This run uses the IHP SG13G2 PDK with a modified .lib file. The gates' delay, capacitance and power values were changed, so the results differ from those of the original IHP SG13G2. The other PDK files (.lef, .gds, wire RC) are unchanged.

File: src/rtl/rca_operand_feeder.sv
// Operand FIFO feeding a LAT-cycle pipelined ripple-carry adder; a pair pushed at edge k issues at edge k+1 at the earliest, and sum_valid trails issue_valid by LAT cycles.
// in_ready depends only on registered occupancy (no full bypass); stall holds issue while pushes continue until the FIFO is full.
module rca_operand_feeder #(
  parameter int Nbits = 64,
  parameter int DEPTH = 4,
  parameter int LAT   = 2
) (
  input  logic                     clk,
  input  logic                     rst,
  input  logic                     in_valid,
  output logic                     in_ready,
  input  logic [Nbits-1:0]         in_a,
  input  logic [Nbits-1:0]         in_b,
  input  logic                     in_cin,
  input  logic                     stall,
  output logic [Nbits-1:0]         a,
  output logic [Nbits-1:0]         b,
  output logic                     cin,
  output logic                     issue_valid,
  output logic                     sum_valid,
  output logic [$clog2(DEPTH):0]   count
);

  localparam int AW = $clog2(DEPTH);
  localparam logic [AW:0] FULL = (AW+1)'(DEPTH);

  typedef struct packed {
    logic [Nbits-1:0] a;
    logic [Nbits-1:0] b;
    logic             cin;
  } pair_t;

  pair_t          mem_q [DEPTH];
  logic [AW-1:0]  wr_ptr_q, wr_ptr_d;
  logic [AW-1:0]  rd_ptr_q, rd_ptr_d;
  logic [AW:0]    count_q, count_d;
  pair_t          op_q, op_d;
  logic           issue_q, issue_d;
  logic [LAT-1:0] sv_q, sv_d;
  logic           push, pop;

  assign in_ready = (count_q < FULL);
  assign push     = in_valid & in_ready;
  assign pop      = (count_q != '0) & ~stall;

  // DEPTH is a power of two, so the pointers wrap naturally at their width.
  always_comb begin
    wr_ptr_d = wr_ptr_q;
    rd_ptr_d = rd_ptr_q;
    count_d  = count_q;
    op_d     = op_q;
    issue_d  = 1'b0;
    if (push) begin
      wr_ptr_d = wr_ptr_q + AW'(1);
    end
    if (pop) begin
      rd_ptr_d = rd_ptr_q + AW'(1);
      op_d     = mem_q[rd_ptr_q];
      issue_d  = 1'b1;
    end
    case ({push, pop})
      2'b10:   count_d = count_q + (AW+1)'(1);
      2'b01:   count_d = count_q - (AW+1)'(1);
      default: count_d = count_q;
    endcase
    sv_d = (sv_q << 1) | LAT'(issue_q);
  end

  always_ff @(posedge clk) begin
    if (rst) begin
      wr_ptr_q <= '0;
      rd_ptr_q <= '0;
      count_q  <= '0;
      op_q     <= '0;
      issue_q  <= 1'b0;
      sv_q     <= '0;
    end else begin
      wr_ptr_q <= wr_ptr_d;
      rd_ptr_q <= rd_ptr_d;
      count_q  <= count_d;
      op_q     <= op_d;
      issue_q  <= issue_d;
      sv_q     <= sv_d;
    end
  end

  // Storage is unreset: an entry only reaches the outputs through a pop.
  always_ff @(posedge clk) begin
    if (push) begin
      mem_q[wr_ptr_q] <= '{a: in_a, b: in_b, cin: in_cin};
    end
  end

  assign a           = op_q.a;
  assign b           = op_q.b;
  assign cin         = op_q.cin;
  assign issue_valid = issue_q;
  assign sum_valid   = sv_q[LAT-1];
  assign count       = count_q;

endmodule

File: config.mk
export PLATFORM = ihp-sg13g2
export DESIGN_NAME = rca_operand_feeder
export DESIGN_NICKNAME = d
export VERILOG_FILES = /design/src/rtl/rca_operand_feeder.sv
export SDC_FILE = /design/constraint.sdc
export NUM_CORES = 1
export LEC_CHECK = 0
export ABC_AREA = 1
export CAP_MARGIN = 20
export CORE_MARGIN = 20
export CORE_UTILIZATION = 59
export DETAILED_ROUTE_END_ITERATION = 10
export DONT_BUFFER_PORTS = 1
export LIB_FILES = /design/modified/sg13g2_stdcell_typ_1p20V_25C.lib
export MAX_ROUTING_LAYER = Metal4
export PLACE_DENSITY_LB_ADDON = 0.2
export SYNTH_ARGS = -nofsm -noshare
export SYNTH_HDL_FRONTEND = slang
export SYNTH_SLANG_ARGS = --single-unit
File: constraint.sdc
create_clock -name clk -period 2 [get_ports clk]
set_clock_uncertainty 0.05 [all_clocks]
set_input_delay 0.4 -clock clk [delete_from_list [all_inputs] [get_ports clk]]
set_output_delay 0.4 -clock clk [all_outputs]
set_load 0.1 [all_outputs]
File: ihp-sg13g2_excerpts/config.mk
# Excerpt of ihp-sg13g2/config.mk
# A value set with ?= is a default, which the design's own settings replace.
export DONT_USE_CELLS += \
sg13g2_lgcp_1 \
sg13g2_sighold \
sg13g2_slgcp_1 \
sg13g2_dfrbp_2
export IO_PLACER_V ?= Metal2
export IO_PLACER_H ?= Metal3
export CORE_MARGIN ?= 17.5
export PLACE_DENSITY ?= 0.65
export MIN_ROUTING_LAYER    ?= Metal2
export MAX_ROUTING_LAYER    ?= Metal5
File: ihp-sg13g2_excerpts/tech.lef
# Excerpt of ihp-sg13g2/lef/sg13g2_tech.lef
LAYER Metal2
  TYPE ROUTING ;
  DIRECTION VERTICAL ;
  PITCH 0.48 ;
  WIDTH 0.20 ;
END Metal2
LAYER Metal3
  TYPE ROUTING ;
  DIRECTION HORIZONTAL ;
  PITCH 0.42 ;
  WIDTH 0.20 ;
END Metal3
LAYER Metal4
  TYPE ROUTING ;
  DIRECTION VERTICAL ;
  PITCH 0.48 ;
  WIDTH 0.20 ;
END Metal4
LAYER Metal5
  TYPE ROUTING ;
  DIRECTION HORIZONTAL ;
  PITCH 0.42 ;
  WIDTH 0.20 ;
END Metal5
# Excerpt of ihp-sg13g2/lef/sg13g2_stdcell.lef
SITE CoreSite
  CLASS CORE ;
  SIZE 0.48 BY 3.78 ;
END CoreSite
File: ihp-sg13g2_excerpts/setRC.tcl
# Excerpt of ihp-sg13g2/setRC.tcl
# kohm/um and pF/um, for estimates until the routed wires are extracted.
set_layer_rc -layer Metal2 -resistance 2.53519E-03 -capacitance 1.69121E-04
set_layer_rc -layer Metal3 -resistance 1.54329E-03 -capacitance 1.82832E-04
set_layer_rc -layer Metal4 -resistance 6.31424E-04 -capacitance 1.66454E-04
set_layer_rc -layer Metal5 -resistance 6.84051E-04 -capacitance 8.57431E-05
set_wire_rc -signal -resistance 2.07259E-03 -capacitance 1.73072E-04
set_wire_rc -clock -resistance 2.48603E-03 -capacitance 1.44812E-04
File: ihp-sg13g2_excerpts/modified/cells.lib
/* modified .lib (not the original values) */
/* An excerpt, not the whole library; the values are the modified ones that the flow read. It holds,
   for a selection of cell families, the type with the most instances after synthesis of run 1. It
   also covers part of the worst setup path after layout of run 1. Some of that path's arcs have
   their delay table, with only the index points near the path's slews and loads. Where several
   tables fit an arc's edges, the slowest sets its delay; tables that set no delay on this path are
   left out. Further tables are examples, with their first few index points only. Everything else is
   left out. */
/* /design/modified/sg13g2_stdcell_typ_1p20V_25C.lib (modified) */
library (sg13g2_stdcell_typ_1p20V_25C) {
  delay_model : table_lookup;
  capacitive_load_unit (1,pf);
  leakage_power_unit : "1pW";
  time_unit : "1ns";
  voltage_unit : "1V";
  nom_voltage : 1.2;
  power_lut_template (POWER_7x7ds1) {
    variable_1 : input_transition_time;
    variable_2 : total_output_net_capacitance;
  }
  lu_table_template (TIMING_DELAY_7x7ds1) {
    variable_1 : input_net_transition;
    variable_2 : total_output_net_capacitance;
  }
  power_lut_template (passive_POWER_7x1ds1) {
    variable_1 : input_transition_time;
  }
  cell (sg13g2_a21oi_1) {
    area : 9.072;
    cell_leakage_power : 160.268;
    pin (Y) {
      direction : "output";
      function : "!((A1*A2)+B1)";
      timing () {
        related_pin : "B1";
        timing_sense : negative_unate;
        timing_type : combinational;
        when : "(A1 * !A2)";
        cell_rise (TIMING_DELAY_7x7ds1) {
          index_1 ("0.0186, 0.0966");
          index_2 ("0.001, 0.0234, 0.039");
          values ( \
            "0.0371715, 0.149421, 0.225506", \
            "0.0600383, 0.17902, 0.255314" \
          );
        }
      }
      internal_power () {
        related_pin : "B1";
        rise_power (POWER_7x7ds1) {
          index_1 ("0.0186, 0.0966, 0.174");
          index_2 ("0.001, 0.0234, 0.039");
          values ( \
            "0.00242526, 0.00290915, 0.00286451", \
            "0.00236097, 0.00264001, 0.00269195", \
            "0.00252751, 0.00255723, 0.00262158" \
          );
        }
      }
    }
    pin (A1) {
      direction : "input";
      capacitance : 0.00403865;
    }
    pin (A2) {
      direction : "input";
      capacitance : 0.00408632;
    }
    pin (B1) {
      direction : "input";
      capacitance : 0.00385691;
    }
  }
  cell (sg13g2_and3_1) {
    area : 12.7008;
    cell_leakage_power : 195.06;
    pin (X) {
      direction : "output";
      function : "(A*B*C)";
      timing () {
        related_pin : "A";
        timing_sense : positive_unate;
        timing_type : combinational;
        cell_rise (TIMING_DELAY_7x7ds1) {
          index_1 ("0.0186, 0.0966");
          index_2 ("0.001, 0.0234, 0.039");
          values ( \
            "0.0907994, 0.167163, 0.211566", \
            "0.122917, 0.199796, 0.24449" \
          );
        }
      }
    }
    pin (A) {
      direction : "input";
      capacitance : 0.00278929;
    }
    pin (B) {
      direction : "input";
      capacitance : 0.00276585;
    }
    pin (C) {
      direction : "input";
      capacitance : 0.00277473;
    }
  }
  cell (sg13g2_buf_1) {
    area : 7.2576;
    pin (X) {
      direction : "output";
      function : "A";
      timing () {
        related_pin : "A";
        timing_sense : positive_unate;
        timing_type : combinational;
        cell_rise (TIMING_DELAY_7x7ds1) {
          index_1 ("0.0966, 0.174");
          index_2 ("0.0234, 0.039, 0.0648, 0.108");
          values ( \
            "0.152213, 0.196733, 0.269984, 0.392724", \
            "0.174195, 0.21863, 0.292005, 0.414581" \
          );
        }
      }
    }
    pin (A) {
      direction : "input";
      capacitance : 0.00285187;
    }
  }
  cell (sg13g2_buf_8) {
    area : 23.5872;
    cell_leakage_power : 1274.55;
    pin (X) {
      direction : "output";
      function : "A";
    }
    pin (A) {
      direction : "input";
      capacitance : 0.0107929;
    }
  }
  cell (sg13g2_dfrbpq_1) {
    area : 48.9888;
    cell_leakage_power : 602.409;
    pin (Q) {
      direction : "output";
      function : "IQ";
      timing () {
        related_pin : "CLK";
        timing_sense : non_unate;
        timing_type : rising_edge;
        cell_fall (TIMING_DELAY_7x7ds1) {
          index_1 ("0.0186, 0.0966");
          index_2 ("0.0234, 0.039");
          values ( \
            "0.179841, 0.209609", \
            "0.212294, 0.242179" \
          );
        }
      }
    }
    pin (CLK) {
      direction : "input";
      capacitance : 0.00293586;
      internal_power () {
        rise_power (passive_POWER_7x1ds1) {
          index_1 ("0.0186, 0.0966");
          values ( \
            "0.0108259, 0.0104473" \
          );
        }
      }
    }
    pin (D) {
      direction : "input";
      capacitance : 0.0015048;
    }
    pin (RESET_B) {
      direction : "input";
      capacitance : 0.00539186;
    }
    ff (IQ,IQN) {
      clear : "RESET_B'";
      clocked_on : "CLK";
      next_state : "D";
    }
  }
  cell (sg13g2_inv_1) {
    area : 5.4432;
    cell_leakage_power : 105.215;
    pin (Y) {
      direction : "output";
      function : "!(A)";
    }
    pin (A) {
      direction : "input";
      capacitance : 0.00318287;
    }
  }
  cell (sg13g2_inv_8) {
    area : 18.144;
    pin (Y) {
      direction : "output";
      function : "!(A)";
      timing () {
        related_pin : "A";
        timing_sense : negative_unate;
        timing_type : combinational;
        cell_rise (TIMING_DELAY_7x7ds1) {
          index_1 ("0.0186, 0.0966, 0.174");
          index_2 ("0.001, 0.1872");
          values ( \
            "0.0199247, 0.103246", \
            "0.0366605, 0.154958", \
            "0.044656, 0.196009" \
          );
        }
      }
    }
    pin (A) {
      direction : "input";
      capacitance : 0.0249203;
    }
  }
  cell (sg13g2_mux2_1) {
    area : 18.144;
    cell_leakage_power : 583.823;
    pin (X) {
      direction : "output";
      function : "(!S*A0)+(S*A1)";
      timing () {
        related_pin : "A0";
        timing_sense : positive_unate;
        timing_type : combinational;
        cell_rise (TIMING_DELAY_7x7ds1) {
          index_1 ("0.0186, 0.0966, 0.174");
          index_2 ("0.001, 0.0234, 0.039");
          values ( \
            "0.0832059, 0.157582, 0.204333", \
            "0.120608, 0.195335, 0.242187", \
            "0.14606, 0.221728, 0.26873" \
          );
        }
      }
    }
    pin (A0) {
      direction : "input";
      capacitance : 0.00369813;
    }
    pin (A1) {
      direction : "input";
      capacitance : 0.00383653;
    }
    pin (S) {
      direction : "input";
      capacitance : 0.00671691;
    }
  }
  cell (sg13g2_nand2_1) {
    area : 7.2576;
    cell_leakage_power : 110.494;
    pin (Y) {
      direction : "output";
      function : "!(A*B)";
    }
    pin (A) {
      direction : "input";
      capacitance : 0.00389601;
    }
    pin (B) {
      direction : "input";
      capacitance : 0.00402046;
    }
  }
  cell (sg13g2_nand2_2) {
    area : 10.8864;
    pin (Y) {
      direction : "output";
      function : "!(A*B)";
      timing () {
        related_pin : "A";
        timing_sense : negative_unate;
        timing_type : combinational;
        cell_fall (TIMING_DELAY_7x7ds1) {
          index_1 ("0.0186, 0.0966");
          index_2 ("0.001, 0.0468, 0.078");
          values ( \
            "0.039973, 0.185021, 0.280778", \
            "0.0700764, 0.244634, 0.341555" \
          );
        }
      }
    }
    pin (A) {
      direction : "input";
      capacitance : 0.00754869;
    }
    pin (B) {
      direction : "input";
      capacitance : 0.00771273;
    }
  }
  cell (sg13g2_nor2_1) {
    area : 7.2576;
    pin (Y) {
      direction : "output";
      function : "!(A+B)";
      timing () {
        related_pin : "B";
        timing_sense : negative_unate;
        timing_type : combinational;
        cell_fall (TIMING_DELAY_7x7ds1) {
          index_1 ("0.0966, 0.174, 0.3294");
          index_2 ("0.001, 0.0234, 0.039");
          values ( \
            "0.0526997, 0.146133, 0.191773", \
            "0.0665432, 0.188072, 0.241789", \
            "0.0840204, 0.250782, 0.320013" \
          );
        }
      }
    }
    pin (A) {
      direction : "input";
      capacitance : 0.00276702;
    }
    pin (B) {
      direction : "input";
      capacitance : 0.00265634;
    }
  }
  cell (sg13g2_nor2_2) {
    area : 10.8864;
    cell_leakage_power : 204.009;
    pin (Y) {
      direction : "output";
      function : "!(A+B)";
      internal_power () {
        related_pin : "B";
        rise_power (POWER_7x7ds1) {
          index_1 ("0.0186, 0.0966, 0.174");
          index_2 ("0.001, 0.0234, 0.039");
          values ( \
            "0.00314556, 0.00374384, 0.00381723", \
            "0.00310981, 0.00332287, 0.00340628", \
            "0.00335182, 0.00327336, 0.00335406" \
          );
        }
      }
    }
    pin (A) {
      direction : "input";
      capacitance : 0.00528102;
    }
    pin (B) {
      direction : "input";
      capacitance : 0.00509993;
    }
  }
  cell (sg13g2_or2_1) {
    area : 9.072;
    cell_leakage_power : 136.725;
    pin (X) {
      direction : "output";
      function : "(A+B)";
      timing () {
        related_pin : "A";
        timing_sense : positive_unate;
        timing_type : combinational;
        cell_rise (TIMING_DELAY_7x7ds1) {
          index_1 ("0.0186, 0.0966");
          index_2 ("0.001, 0.0234, 0.039");
          values ( \
            "0.0535484, 0.116224, 0.157485", \
            "0.0888539, 0.152027, 0.193338" \
          );
        }
      }
    }
    pin (A) {
      direction : "input";
      capacitance : 0.00281437;
    }
    pin (B) {
      direction : "input";
      capacitance : 0.00261872;
    }
  }
  cell (sg13g2_tiehi) {
    area : 7.2576;
    cell_leakage_power : 106.261;
    pin (L_HI) {
      direction : "output";
      function : "1";
    }
  }
  cell (sg13g2_xnor2_1) {
    area : 14.5152;
    cell_leakage_power : 352.528;
    pin (Y) {
      direction : "output";
      function : "!(A^B)";
      timing () {
        related_pin : "A";
        timing_sense : non_unate;
        timing_type : combinational;
        cell_rise (TIMING_DELAY_7x7ds1) {
          index_1 ("0.0186, 0.0966");
          index_2 ("0.001, 0.0234");
          values ( \
            "0.0435169, 0.149132", \
            "0.0655502, 0.174866" \
          );
        }
      }
    }
    pin (A) {
      direction : "input";
      capacitance : 0.0059591;
    }
    pin (B) {
      direction : "input";
      capacitance : 0.00539361;
    }
  }
}
Results with the modified .lib:
=== Word-level counts from Yosys, hierarchy flattened ===
Memory sizes are Yosys's and may differ from the RTL's. A register that Yosys moved wholly into a read port is not among the register bits.
Index checks and enable logic that the tools add are counted.
W data, S select, Z words.

* $add $sub $neg: 4
* Magnitude comparators: 1
* Equality and inequality tests: 2
* Mux-type cells: 4
* Bitwise gates (word level): 4
* Reductions and logical operators: 2

{| class="wikitable"
|+ Operators with widths
! cell !! number
|-
| $pmux W3 S2 || 1
|-
| $add A2 B1 Y2 const B || 2
|-
| $add A3 B1 Y3 const B || 1
|-
| $lt A3 B3 Y1 const B || 1
|-
| $mux W1 || 3
|-
| $reduce_bool A3 Y1 || 1
|-
| $sub A3 B1 Y3 const B || 1
|-
| $and A1 B1 Y1 || 2
|-
| $eq A2 B1 Y1 const B || 1
|-
| $eq A2 B2 Y1 const B || 1
|-
| $or A2 B1 Y2 || 1
|-
| $reduce_bool A2 Y1 || 1
|-
| $not A1 Y1 || 1
|}

* Bits in registers: 10
* Memory bits (writable): 516
* Bits of input ports: 133
* Output and inout bits: 135
* Logic and storage cells: 23
* Memories: 1

{| class="wikitable"
|+ Memories
! name !! words !! width !! rd ports !! clocked after memory_dff !! write ports !! RTL line !! RTL
|-
| mem_q || 4 || 129 || 1 || 1 || 1 || 33 || <nowiki>pair_t mem_q [DEPTH];</nowiki>
|}

=== Longest topological paths before layout ===
Gate-level depths: netlist of run 1.

* Depth after elaboration: 4
* Mapped depth: 9
* Mapped depth without buffers: 6

=== Least setup slack after synthesis of run 1 ===
Ideal clock, no wire load.

* Kind: register to register
* From: register count_q[2], in the netlist count[2]
* To: memory mem_q[0][100] (netlist name)
* Library setup time: 0.102 ns
* Arrival time: 1.342 ns
* Setup slack: 0.506 ns
* Cell stages (with the launch flop): 10
* Path buffers: 4
* Clock period less this slack: 1.494 ns
* Cells stage by stage: dfrbpq_1 -> inv_8 -> nand2_2 -> buf_8 -> nor3_2 -> buf_8 -> buf_16 -> buf_16 -> nor2_2 -> a21oi_2

* Word-level cells in the longest chain between the ends: 4

{| class="wikitable"
|+ RTL lines
! item !! RTL line !! RTL
|-
| start: declaration || 36 || <nowiki>logic [AW:0] count_q, count_d;</nowiki>
|-
| start signal: assignment || 80 || <nowiki>count_q <= count_d;</nowiki>
|-
| $lt A3 B3 Y1 || 42 || <nowiki>assign in_ready = (count_q < FULL);</nowiki>
|-
| net in_ready || 11 || <nowiki>output logic in_ready,</nowiki>
|-
| $and A1 B1 Y1 || 43 || <nowiki>assign push = in_valid & in_ready;</nowiki>
|-
| $mux W1 || 89 || <nowiki>if (push) begin</nowiki>
|-
| $mux W1 (not written as such) || 90 || <nowiki>mem_q[wr_ptr_q] <= '{a: in_a, b: in_b, cin: in_cin};</nowiki>
|-
| end: declaration || 33 ||
|}

The timed path passes the listed nets, and every way through them passes these cells.

=== Worst setup path after layout of run 1 ===
* From: register count_q[2], in the netlist count[2]
* To: memory mem_q[3][14] (netlist name)

* Word-level cells in the longest chain between the ends: 4

{| class="wikitable"
|+ RTL lines
! item !! RTL line
|-
| $lt A3 B3 Y1 || 42
|-
| $and A1 B1 Y1 || 43
|-
| $mux W1 || 89
|-
| $mux W1 (not written as such) || 90
|}

No other way between the ends.

=== Cells and area after synthesis of run 1, for the excerpt's cell types ===
{| class="wikitable"
|+ Instances and area
! library cell !! number !! total area (um2)
|-
| a21oi_1 || 659 || 5,978.4
|-
| dfrbpq_1 || 655 || 32,087.7
|-
| inv_1 || 390 || 2,122.8
|-
| nor2_2 || 380 || 4,136.8
|-
| nand2_1 || 259 || 1,879.7
|-
| nor2_1 || 145 || 1,052.4
|-
| mux2_1 || 129 || 2,340.6
|-
| buf_8 || 96 || 2,264.4
|-
| buf_1 || 38 || 275.8
|-
| xnor2_1 || 4 || 58.1
|-
| inv_8 || 1 || 18.1
|-
| and3_1 || 1 || 12.7
|-
| nand2_2 || 1 || 10.9
|-
| or2_1 || 1 || 9.1
|-
| tiehi || 1 || 7.3
|-
| other types (12) || 499 || 8,464.2
|-
| total || 3,259 || 60,718.9
|}

=== Slew, load and delay along the final worst setup path of run 1 ===
Extracted parasitics: loads include the wires, and delays are computed at the effective capacitance, not at the whole load.

* Kind: register to register
* Clock arrival at the launching flip-flop: 0.3870 ns

{| class="wikitable"
|+ Arc by arc
! library cell !! pins !! edges !! input wire delay (ns) !! input transition (ns) !! load capacitance (pF) !! cell delay (ns) !! arrival at the output (ns)
|-
| dfrbpq_1 || CLK->Q || rise->fall || 0.0000 || 0.0259 || 0.0281 || 0.1918 || 0.5789
|-
| inv_8 || A->Y || fall->rise || 0.0001 || 0.0789 || 0.0258 || 0.0475 || 0.6265
|-
| nand2_2 || A->Y || rise->fall || 0.0002 || 0.0370 || 0.0502 || 0.2079 || 0.8346
|-
| nor3_2 || C->Y || fall->rise || 0.0027 || 0.2243 || 0.0130 || 0.1877 || 1.0251
|-
| buf_2 || A->X || rise->rise || 0.0001 || 0.1693 || 0.0544 || 0.2024 || 1.2275
|-
| buf_2 || A->X || rise->rise || 0.0018 || 0.1205 || 0.0573 || 0.1899 || 1.4193
|-
| buf_1 || A->X || rise->rise || 0.0023 || 0.1258 || 0.0393 || 0.2057 || 1.6273
|-
| nor2_1 || B->Y || rise->fall || 0.0004 || 0.1688 || 0.0065 || 0.0948 || 1.7225
|-
| a21oi_1 || B1->Y || fall->rise || 0.0000 || 0.0644 || 0.0047 || 0.0699 || 1.7924
|}

* Arrival time: 1.7924 ns
* Required time: 2.2264 ns
* Setup slack: 0.4339 ns

Results with the modified .lib:
==> results of run 1 <==
## metrics by stage
stage	cells	util, %	area, µm²	total power, mW	hold WS, ps
after floorplan	3913	-	65500	37.5	183
after global placement	4050	62.5	63600	39.4	198
after detailed placement	4050	62.5	63600	39.7	196
after CTS	4164	67.5	68700	51.1	26.9
after global routing	4164	67.5	68700	53.2	47.0
final	4164	67.5	68700	50.9	52.9
## state kept, by name, indices dropped and copies added (netlist names)
signal / cells
a: 64
count: 3
b: 64
wr_ptr_q: 2
cin: 1
issue_valid: 1
sv_q: 2
mem_q: 516
rd_ptr_q: 2
## worst max-delay path by stage
stage                    endpoint  slack, ps  cells past startpoint
detailed placement   mem_q[3][82]        260                      7
CTS                  mem_q[3][84]        380                      8
global placement     mem_q[3][85]        290                      7
finish               mem_q[3][14]        430                      8
floorplan           mem_q[0][100]        510                      9
global route         mem_q[3][47]        260                      8
## power by group through the flow
stage | combinational [mW] | sequential (mW) | clock (mW)
3_3_place_gp | 10.2 | 29.2 | 0
2_1_floorplan | 8.93 | 28.5 | 0
6_report | 10.5 | 29.1 | 11.3
4_1_cts | 10.5 | 29.2 | 11.4
5_1_grt | 11.8 | 29.5 | 11.9
3_5_place_dp | 10.4 | 29.3 | 0
## cell type report
cell class	count	area (µm²)	share of cell area (%)
clock buffer	113	5130	7.46
clock inverter	1	5.44	0.00792
inverter	393	2160	3.14
multi-input combinational	1972	21100	30.8
sequential	655	32100	46.7
tie	655	4750	6.92
timing repair buffer	375	3450	5.02
## critical path, cell delays in order (launching register included)
cell and delay [ps]:
dfrbpq_1 190, inv_8 50, nand2_2 210, nor3_2 190, buf_2 200, buf_2 190
buf_1 210, nor2_1 90, a21oi_1 70
## cells in the final DEF (no fill, tap or decap), types with 2 or more instances in the layout
| cell type | count |
|---|---|
| a21oi_1 | 659 |
| a21oi_2 | 380 |
| buf_1 | 258 |
| buf_16 | 114 |
| buf_2 | 75 |
| buf_4 | 13 |
| buf_8 | 28 |
| dfrbpq_1 | 655 |
| inv_1 | 391 |
| mux2_1 | 129 |
| nand2_1 | 259 |
| nor2_1 | 145 |
| nor2_2 | 380 |
| nor2b_1 | 2 |
| nor3_1 | 4 |
| nor3_2 | 4 |
| tiehi | 655 |
| xnor2_1 | 4 |
## cells by family (layout without fill, tap and decap cells)
logic type	count (synthesis)	in the layout	synth area share, %
compound gates	1039	1039	18.9
xor+xnor	5	5	0.120
buf+inv	631	882	12.3
flops	655	655	52.8
mux	129	129	3.85
other cells	1	655	0.0120
simple gates	799	799	11.9
## per-layer routing
layer | part of all wire, % | track usage [%] | routed length [µm] | up-vias
Metal1 | - | - | - | 12200
Metal2 | 50 | 23.5 | 52400 | 9868
Metal3 | 49 | 18.6 | 51500 | 134
Metal4 | 0.81 | 0.0162 | 847 | 0
Metal5 | 0 | - | 0 | -
==> summary.txt, run 1 <==
Run status
  • Outcome: finished, violations left
  • Violated checks: fanout limit

Synthesis
  • Sequential share of the synthesized area: a little over half
  • Syn Inst Count: 3,259
  • Most used DFF post-synth: dfrbpq_1
  • Cell variety after synth: 27
  • Mapped cell area: 60,700 µm²
  • Post-synth top area share: 52.8%
  • Top post-synthesis cells by area: dfrbpq_1 53%, a21oi_1 9.8%, a21oi_2 9.1%
  • Top post-synthesis cells by count: 659 x a21oi_1, 655 x dfrbpq_1, 390 x inv_1
  • Mean post-synth cell area: 18.6 µm²
  • Yosys top cell by area: dfrbpq_1
  • Top-count cell post-synth: a21oi_1
  • Yosys warns: 1
  • #FFs+latches synth: 655

Die
  • N_taps: 0
  • DIE AREA: around 130,000 µm²
  • # IOs: 268
  • Rows: 84
  • Initial core utilization: between 50% and 60%
  • Die H: 361 µm
  • Core Footprint: 102,000 µm²
  • Die X: about 360 µm

STA
  • Tcrit/Tclk final: roughly 78%
  • Hold Fails Final Rpt: 0
  • Setup tns final: 0 ps
  • Minimum clock period: roughly 1600 ps
  • Rel. slew slack: 81.6%
  • Final slew viol count: 0
  • Max-fanout violation count: 1
  • Fmax: 639 MHz
  • Measured slew at the worst slew-check pin: 462 ps
  • RSZ-0062 raised after global routing: no
  • Endpoints failing setup: 0
  • Final WS setup: 434 ps

Clock network
  • Setup Buffers After CTS: 0
  • TritonCTS clock tree: built
  • CTS max path bufs: 3
  • Cell at the root of the clock tree: buf_16
  • CTS clk-pin slew, worst paths: roughly 30 ps
  • Inserted Clock Buffers: 99
  • H-Tree Depth: 4
  • Clock latency on the worst-skew pair: 390 ps
  • CTS resizes: 0
  • CTS Sinks: 655
  • CTS Hold Buffers Added: 0

Power
  • Static Leak: 4300 nW
  • Gate power share: 20.6%
  • Seq pwr share: 57.2%
  • NetSw: 16.1 mW
  • Int Power: around 35 mW
  • Switching Fraction: 31.6%
  • Max IR drop VDD: 0.0150 V
  • Pwr/cell area: 741 nW/µm²
  • Clock power share: 22.3%

Detailed routing
  • Post-detailed-route wirelength per cell: 25.2 µm
  • Routed WL: around 100,000 µm
  • ANT nets after route: 0
  • Via/cell ratio: 5.34
  • Via count: 22,200
  • Drt first pass iters: 4
  • Initial drt markers: a little under 800
  • # DRC: 0

Layout
  • ANT cells: 0
  • Filler Cell Count: 4,796
  • Synth-to-Final Area Change: 13.2%
  • Share of layout cells above drive strength 1: 24.0%
  • Fin nets: 4,284

Worst setup path
  • CP Class: reg -> reg
  • Worst R2R Path Depth: 8
  • Startpoint types: register
  • Setup crit end kind: register
  • R2R Path Start: count[2]
  • Reg-to-reg critical path endpoint: mem_q[3][14]
  • Crit-path max FO: 8
  • Worst endpoint required time: roughly 2200 ps
  • CP startpoint: count[2]
  • Reg2Reg Setup Slack: 430 ps
  • Crit path arrival time: 1790 ps

Global route
  • First-pass GRT wire length: ~160,000 µm
  • Remaining global-route overflow: 0
  • Initial antenna violation count: 0
  • Largest net degree at the start of global routing: 140
  • Vias in the first global route: 23,800
  • Total GRT Usage: 14.4%

Worst hold path
  • WHS Path Cells: 1
  • Worst min path class: in -> reg
  • Hold EP: count[1]
  • Worst hold start: rst

Placement
  • I/O Buffers: 0
  • Post-Place Worst Slack: between 200 and 300 ps
  • Placer's final routability congestion estimate: 0.688
  • DP HPWL: 79,900 µm

Job
  • Number of max-cap violations: 0
No activity file was read; power rests on OpenSTA's default activity.
==> inputs of run 2 (changes only) <==
Settings changed: ABC_AREA 1 to 0.
Clock period 2 ns to 1.6 ns, I/O delays scaled along.
Results with the modified .lib:
==> summary.txt, run 2 <==
Worst hold path
  • Worst min path class: in -> reg

STA
  • Final WS setup: about 77 ps
  • Endpoints failing setup: 0
  • Tcrit/Tclk final: 95.2%
  • Minimum clock period: 1520 ps
  • Final slew viol count: 0
  • Hold Fails Final Rpt: 0
  • Fmax: around 660 MHz
  • Max-fanout violation count: 1
  • Measured slew at the worst slew-check pin: ~550 ps
  • Rel. slew slack: 78.1%
  • RSZ-0062 raised after global routing: no

Power
  • Clock power share: between 20 and 30%
  • Max IR drop VDD: 0.0230 V
  • Static Leak: 3610 nW
  • Seq pwr share: 62.2%
  • Pwr/cell area: 749 nW/µm²
  • Gate power share: 8.7%
  • Total power: 48.3 mW
  • NetSw: approximately 9.8 mW
  • Int Power: roughly 38 mW
  • Switching Fraction: 20.3%

Placement
  • Placer's final routability congestion estimate: between 0.6 and 0.7
  • Post-Place Worst Slack: -41.1 ps
  • I/O Buffers: 0
  • DP HPWL: roughly 66,000 µm

Synthesis
  • Yosys warns: 1
  • Syn Inst Count: approximately 1,700
  • Top post-synthesis cells by area: dfrbpq_1 61%, mux2_1 18%, mux4_1 9.4%
  • Top post-synthesis cells by count: 655 x dfrbpq_1, 519 x mux2_1, 130 x and2_1
  • Mean post-synth cell area: 30.2 µm²
  • #FFs+latches synth: 655
  • Sequential share of the synthesized area: 61.3%
  • Mapped cell area: 52,300 µm²
  • Top-count cell post-synth: dfrbpq_1
  • Most used DFF post-synth: dfrbpq_1
  • Cell variety after synth: 28
  • Yosys top cell by area: dfrbpq_1
  • Post-synth top area share: 61.3%

Worst setup path
  • Reg2Reg Setup Slack: 80 ps
  • Worst path most repeated cell: buf_2
  • Worst-path cell chain: nand2b_2, nor3_2, buf_2, buf_2, mux2_1
  • CP Class: reg -> reg
  • CP startpoint: count[2]
  • Worst endpoint required time: between 1500 and 2000 ps
  • Setup crit end kind: register
  • Slowest Stage Delay on Critical Path: 250 ps
  • Startpoint types: register
  • Crit path arrival time: approximately 1800 ps
  • Critical path destination: mem_q[2][4]
  • Reg-to-reg critical path endpoint: mem_q[2][4]
  • R2R Path Start: count[2]
  • Crit-path max FO: 8
  • Worst R2R Path Depth: 5
  • Slowest-stage cell, CP: nand2b_2

Die
  • # IOs: around 270
  • Initial core utilization: 59.6%
  • Die H: 338 µm
  • DIE AREA: 114,000 µm²
  • Rows: 78
  • Core Footprint: 87,700 µm²
  • N_taps: 0
  • Die X: roughly 340 µm

Detailed routing
  • Drt first pass iters: 5
  • Initial drt markers: 592
  • Via/cell ratio: approximately 5.8
  • ANT nets after route: 0
  • Via count: 15,800
  • Post-detailed-route wirelength per cell: 32.4 µm
  • Routed WL: 88,500 µm
  • # DRC: 0

Layout
  • Util after Layout: 73.5%
  • Number of flip-flops in the largest register: 516
  • Most frequent cells in the layout: 655 x dfrbpq_1, 655 x tiehi, 519 x mux2_1, 133 x dlygate4sd3_1, 130 x and2_1
  • Share of layout cells above drive strength 1: 9.40%
  • Synth-to-Final Area Change: 23.3%
  • Fin nets: 2,853
  • Largest Register: mem_q

Global route
  • Largest net degree at the start of global routing: 17
  • Total GRT Usage: 13.9%
  • Initial antenna violation count: 1
  • Remaining global-route overflow: 0
  • First-pass GRT wire length: roughly 130,000 µm
  • Vias in the first global route: roughly 18,000

Clock network
  • Clock latency on the worst-skew pair: about 390 ps
  • CTS Sinks: 655
  • CTS clk-pin slew, worst paths: around 30 ps
  • CTS max path bufs: 3
  • Inserted Clock Buffers: 99
  • TritonCTS clock tree: built
  • H-Tree Depth: 4
  • Cell at the root of the clock tree: buf_16

Job
  • Number of max-cap violations: 0

Run status
  • Outcome: finished, violations left
  • Violated checks: fanout limit
run 2: changes by cell type after synthesis, moves of 140 or more:
cell | previous run | this run
inv_1 | 390 | 3
a21oi_1 | 659 | 4
nor2_1 | 145 | 5
mux2_1 | 129 | 519
nor2_2 | 380 | 3
a21oi_2 | 380 | 0
nand2_1 | 259 | 1
run 2: timing repair:
item                                    4_1_cts  5_1_grt
endpoints found under the setup margin       18       13
hold buffers                                133        0
pin swaps                                     1        0
setup buffers                                 2        0
gates resized for setup                       1        3
endpoints found under the hold margin       522        0
run 2: how the worst min path moves through the flow:
stage	start	to	slack, ps	cells past startpoint
3_5_place_dp	sv_q[0]	sv_q[1]	190	1
5_1_grt	stall	rd_ptr_q[1]	30	3
6_report	stall	rd_ptr_q[1]	60	3
3_3_place_gp	sv_q[0]	sv_q[1]	180	1
2_1_floorplan	sv_q[0]	sv_q[1]	180	1
4_1_cts	stall	rd_ptr_q[1]	20	3
run 2: routing by layer:
metal   GRT usage [%]  routed length, µm
Metal3           15.8              37900
Metal5              -                  0
Metal2           25.5              49700
Metal4         0.0522                922
run 2: layout make-up:
class / count / area [µm²]
fillers: 3172 / 23200
multi-input cells: 945 / 17600
flip-flops and latches: 655 / 32100
clock buffers: 113 / 5130
tie cells: 655 / 4750
clock inverters: 1 / 5.44
diodes: 1 / 5.44
inverters: 3 / 16.3
repair buffers: 361 / 4950
run 2: kinds of logic after synthesis:
kind of cell | Yosys count | share of synthesized area (%)
xor+xnor | 5 | 0.139
buf+inv | 130 | 5.10
compound gates | 137 | 3.27
other cells | 1 | 0.0139
simple gates | 155 | 2.76
mux | 648 | 27.4
flops | 655 | 61.3
run 2: power by group through the flow:
stage | Combinational, mW | Clock [mW] | Sequential (mW)
after floorplan | 3.24 | 0 | 29.6
after global placement | 3.70 | 0 | 30.1
after detailed placement | 3.83 | 0 | 30.3
after CTS | 4.21 | 14.1 | 30.1
after global routing | 4.62 | 14.7 | 30.4
final | 4.21 | 14.0 | 30.1
run 2: metrics by stage:
step | hold slack (ps) | cell area [µm²] | setup TNS [ps] | cells
after global routing | 26.8 | 64500 | 0 | 2734
final | 56.4 | 64500 | 0 | 2734
after global placement | 181 | 57200 | -109 | 2483
after floorplan | 183 | 57100 | 0 | 2385
after detailed placement | 186 | 57200 | -650 | 2483
after CTS | 19.4 | 64500 | 0 | 2732
run 2: worst max-delay path: cells and delay by family, from the launching register on:
kind | cells | cell delay, ps
mux | 1 | 220
buf+inv | 2 | 500
flops | 1 | 180
simple gates | 2 | 470
==> inputs of run 3 (changes only) <==
Settings changed: CORE_ASPECT_RATIO from default to 1.75, CORE_UTILIZATION 59 to 30.
Results with the modified .lib:
==> summary.txt, run 3 (synthesis results as in run 2) <==
Die
  • Rows: roughly 150
  • Die H: ~590 µm
  • Initial core utilization: a little over 30%
  • Die X: 356 µm
  • # IOs: 268
  • Core Footprint: 173,000 µm²
  • N_taps: 0
  • DIE AREA: ~210,000 µm²

Layout
  • Fin nets: 2,850
  • Filler Cell Count: a little over 10,000
  • Commonest non-fill, non-tap cell in the layout: tiehi
  • Number of flip-flops in the largest register: 516
  • Synth-to-Final Area Change: 24.2%
  • Design area: 65,000 µm²
  • Largest Register: mem_q
  • Non-Filler Instances: about 2,700
  • Most frequent cells in the layout: 655 x tiehi, 654 x dfrbpq_1, 519 x mux2_1, 131 x dlygate4sd3_1, 130 x and2_1
  • ANT cells: 0
  • Share of layout cells above drive strength 1: 10.0%

Global route
  • Remaining global-route overflow: 0
  • Total GRT Usage: 8.57%
  • First-pass GRT wire length: 148,000 µm
  • Largest net degree at the start of global routing: 17
  • Vias in the first global route: about 18,000
  • Initial antenna violation count: 0

STA
  • Hold Fails Final Rpt: 0
  • Measured slew at the worst slew-check pin: approximately 460 ps
  • Minimum clock period: roughly 1500 ps
  • Final WS setup: 128 ps
  • Fmax: about 680 MHz
  • Rel. slew slack: 81.5%
  • Endpoints failing setup: 0
  • Final slew viol count: 0
  • Max-fanout violation count: 1
  • RSZ-0062 raised after global routing: no
  • Tcrit/Tclk final: between 90 and 100%

Worst setup path
  • Setup crit end kind: register
  • R2R Path Start: count[2]
  • Crit path arrival time: around 1700 ps
  • Crit-path max FO: 8
  • Worst endpoint required time: 1840 ps
  • CP Class: reg -> reg
  • Startpoint types: register
  • CP startpoint: count[2]

Detailed routing
  • Routed WL: 100,000 µm
  • Drt first pass iters: 4
  • ANT nets after route: 0
  • Via/cell ratio: 5.67
  • Via count: 15,500
  • # DRC: 0
  • Post-detailed-route wirelength per cell: roughly 37 µm
  • Initial drt markers: between 400 and 500

Placement
  • Placed cells: roughly 2,500
  • I/O Buffers: 0
  • Post-DP Area: 57,600 µm²
  • Post-Place Worst Slack: -4.81 ps
  • DP HPWL: between 70,000 and 80,000 µm
  • Placer's final routability congestion estimate: 0.638

Power
  • Max IR drop VDD: around 0.011 V
  • Static Leak: 13,100 nW
  • Pwr/cell area: ~750 nW/µm²

Clock network
  • Clock latency on the worst-skew pair: ~400 ps
  • CTS max path bufs: 3
  • CTS Sinks: 655
  • Inserted Clock Buffers: 99
  • TritonCTS clock tree: built
  • H-Tree Depth: 4
  • Cell at the root of the clock tree: buf_16
  • CTS clk-pin slew, worst paths: 30 ps

Run status
  • Outcome: finished, violations left
  • Violated checks: fanout limit

Worst hold path
  • Worst hold start: stall
  • Worst min path class: in -> reg

Job
  • Number of max-cap violations: 0
==> run 3: final timing paths <==
kind         slack, ps            end  cells after the start
max                130  mem_q[1][112]                      8
min                120       count[1]                      3
max reg2reg        130  mem_q[1][112]                      8
min reg2reg        210        sv_q[1]                      1
==> run 3: worst max-delay path, stage by stage, from the launching register on <==
cell	delay, ps
dfrbpq_2	190
buf_1	100
nor2b_2	90
nand2_2	150
nor2_2	150
buf_8	160
buf_8	120
buf_1	140
mux2_1	200
==> run 3: what timing repair did <==
item | in CTS | in global routing
setup buffers | 0 | 5
gates cloned | 0 | 0
pin swaps | 0 | 2
endpoints found under the setup margin | 1 | 134
gates resized for setup | 4 | 10
hold endpoints to repair | 525 | 4
hold buffers | 130 | 1
==> run 3: layout make-up <==
class / count / area, µm² / area share, %
inverter: 3 / 16.3 / 0.0251
sequential: 655 / 32100 / 49.4
clock buffer: 113 / 5130 / 7.89
timing repair buffer: 358 / 5420 / 8.34
multi-input combinational: 945 / 17600 / 27.0
clock inverter: 1 / 5.44 / 0.00838
tie: 655 / 4750 / 7.32
==> run 3: stage by stage <==
stage | TNS (ps) | hold slack, ps | power (mW) | utilization (%)
after floorplan | 0 | 183 | 32.8 | -
after global placement | 0 | 206 | 34.0 | 33.3
after detailed placement | -9.80 | 211 | 34.2 | 33.3
after CTS | -7.38 | -86.4 | 49.0 | 37.5
after global routing | 0 | 32.8 | 50.3 | 37.6
final | 0 | 118 | 48.6 | 37.6
==> run 3: routing by layer <==
layer | up-vias | routed length (µm) | track usage [%]
Metal4 | 0 | 190 | 0
Metal2 | 7110 | 53400 | 14.8
Metal5 | - | 0 | -
Metal3 | 37 | 46800 | 10.4
Metal1 | 8335 | - | -
==> run 3: report_power, final <==
group          switching (mW)  total [mW]  internal [mW]
clock                    5.67        14.3           8.60
combinational            1.81        4.28           2.47
sequential               2.56        30.0           27.5
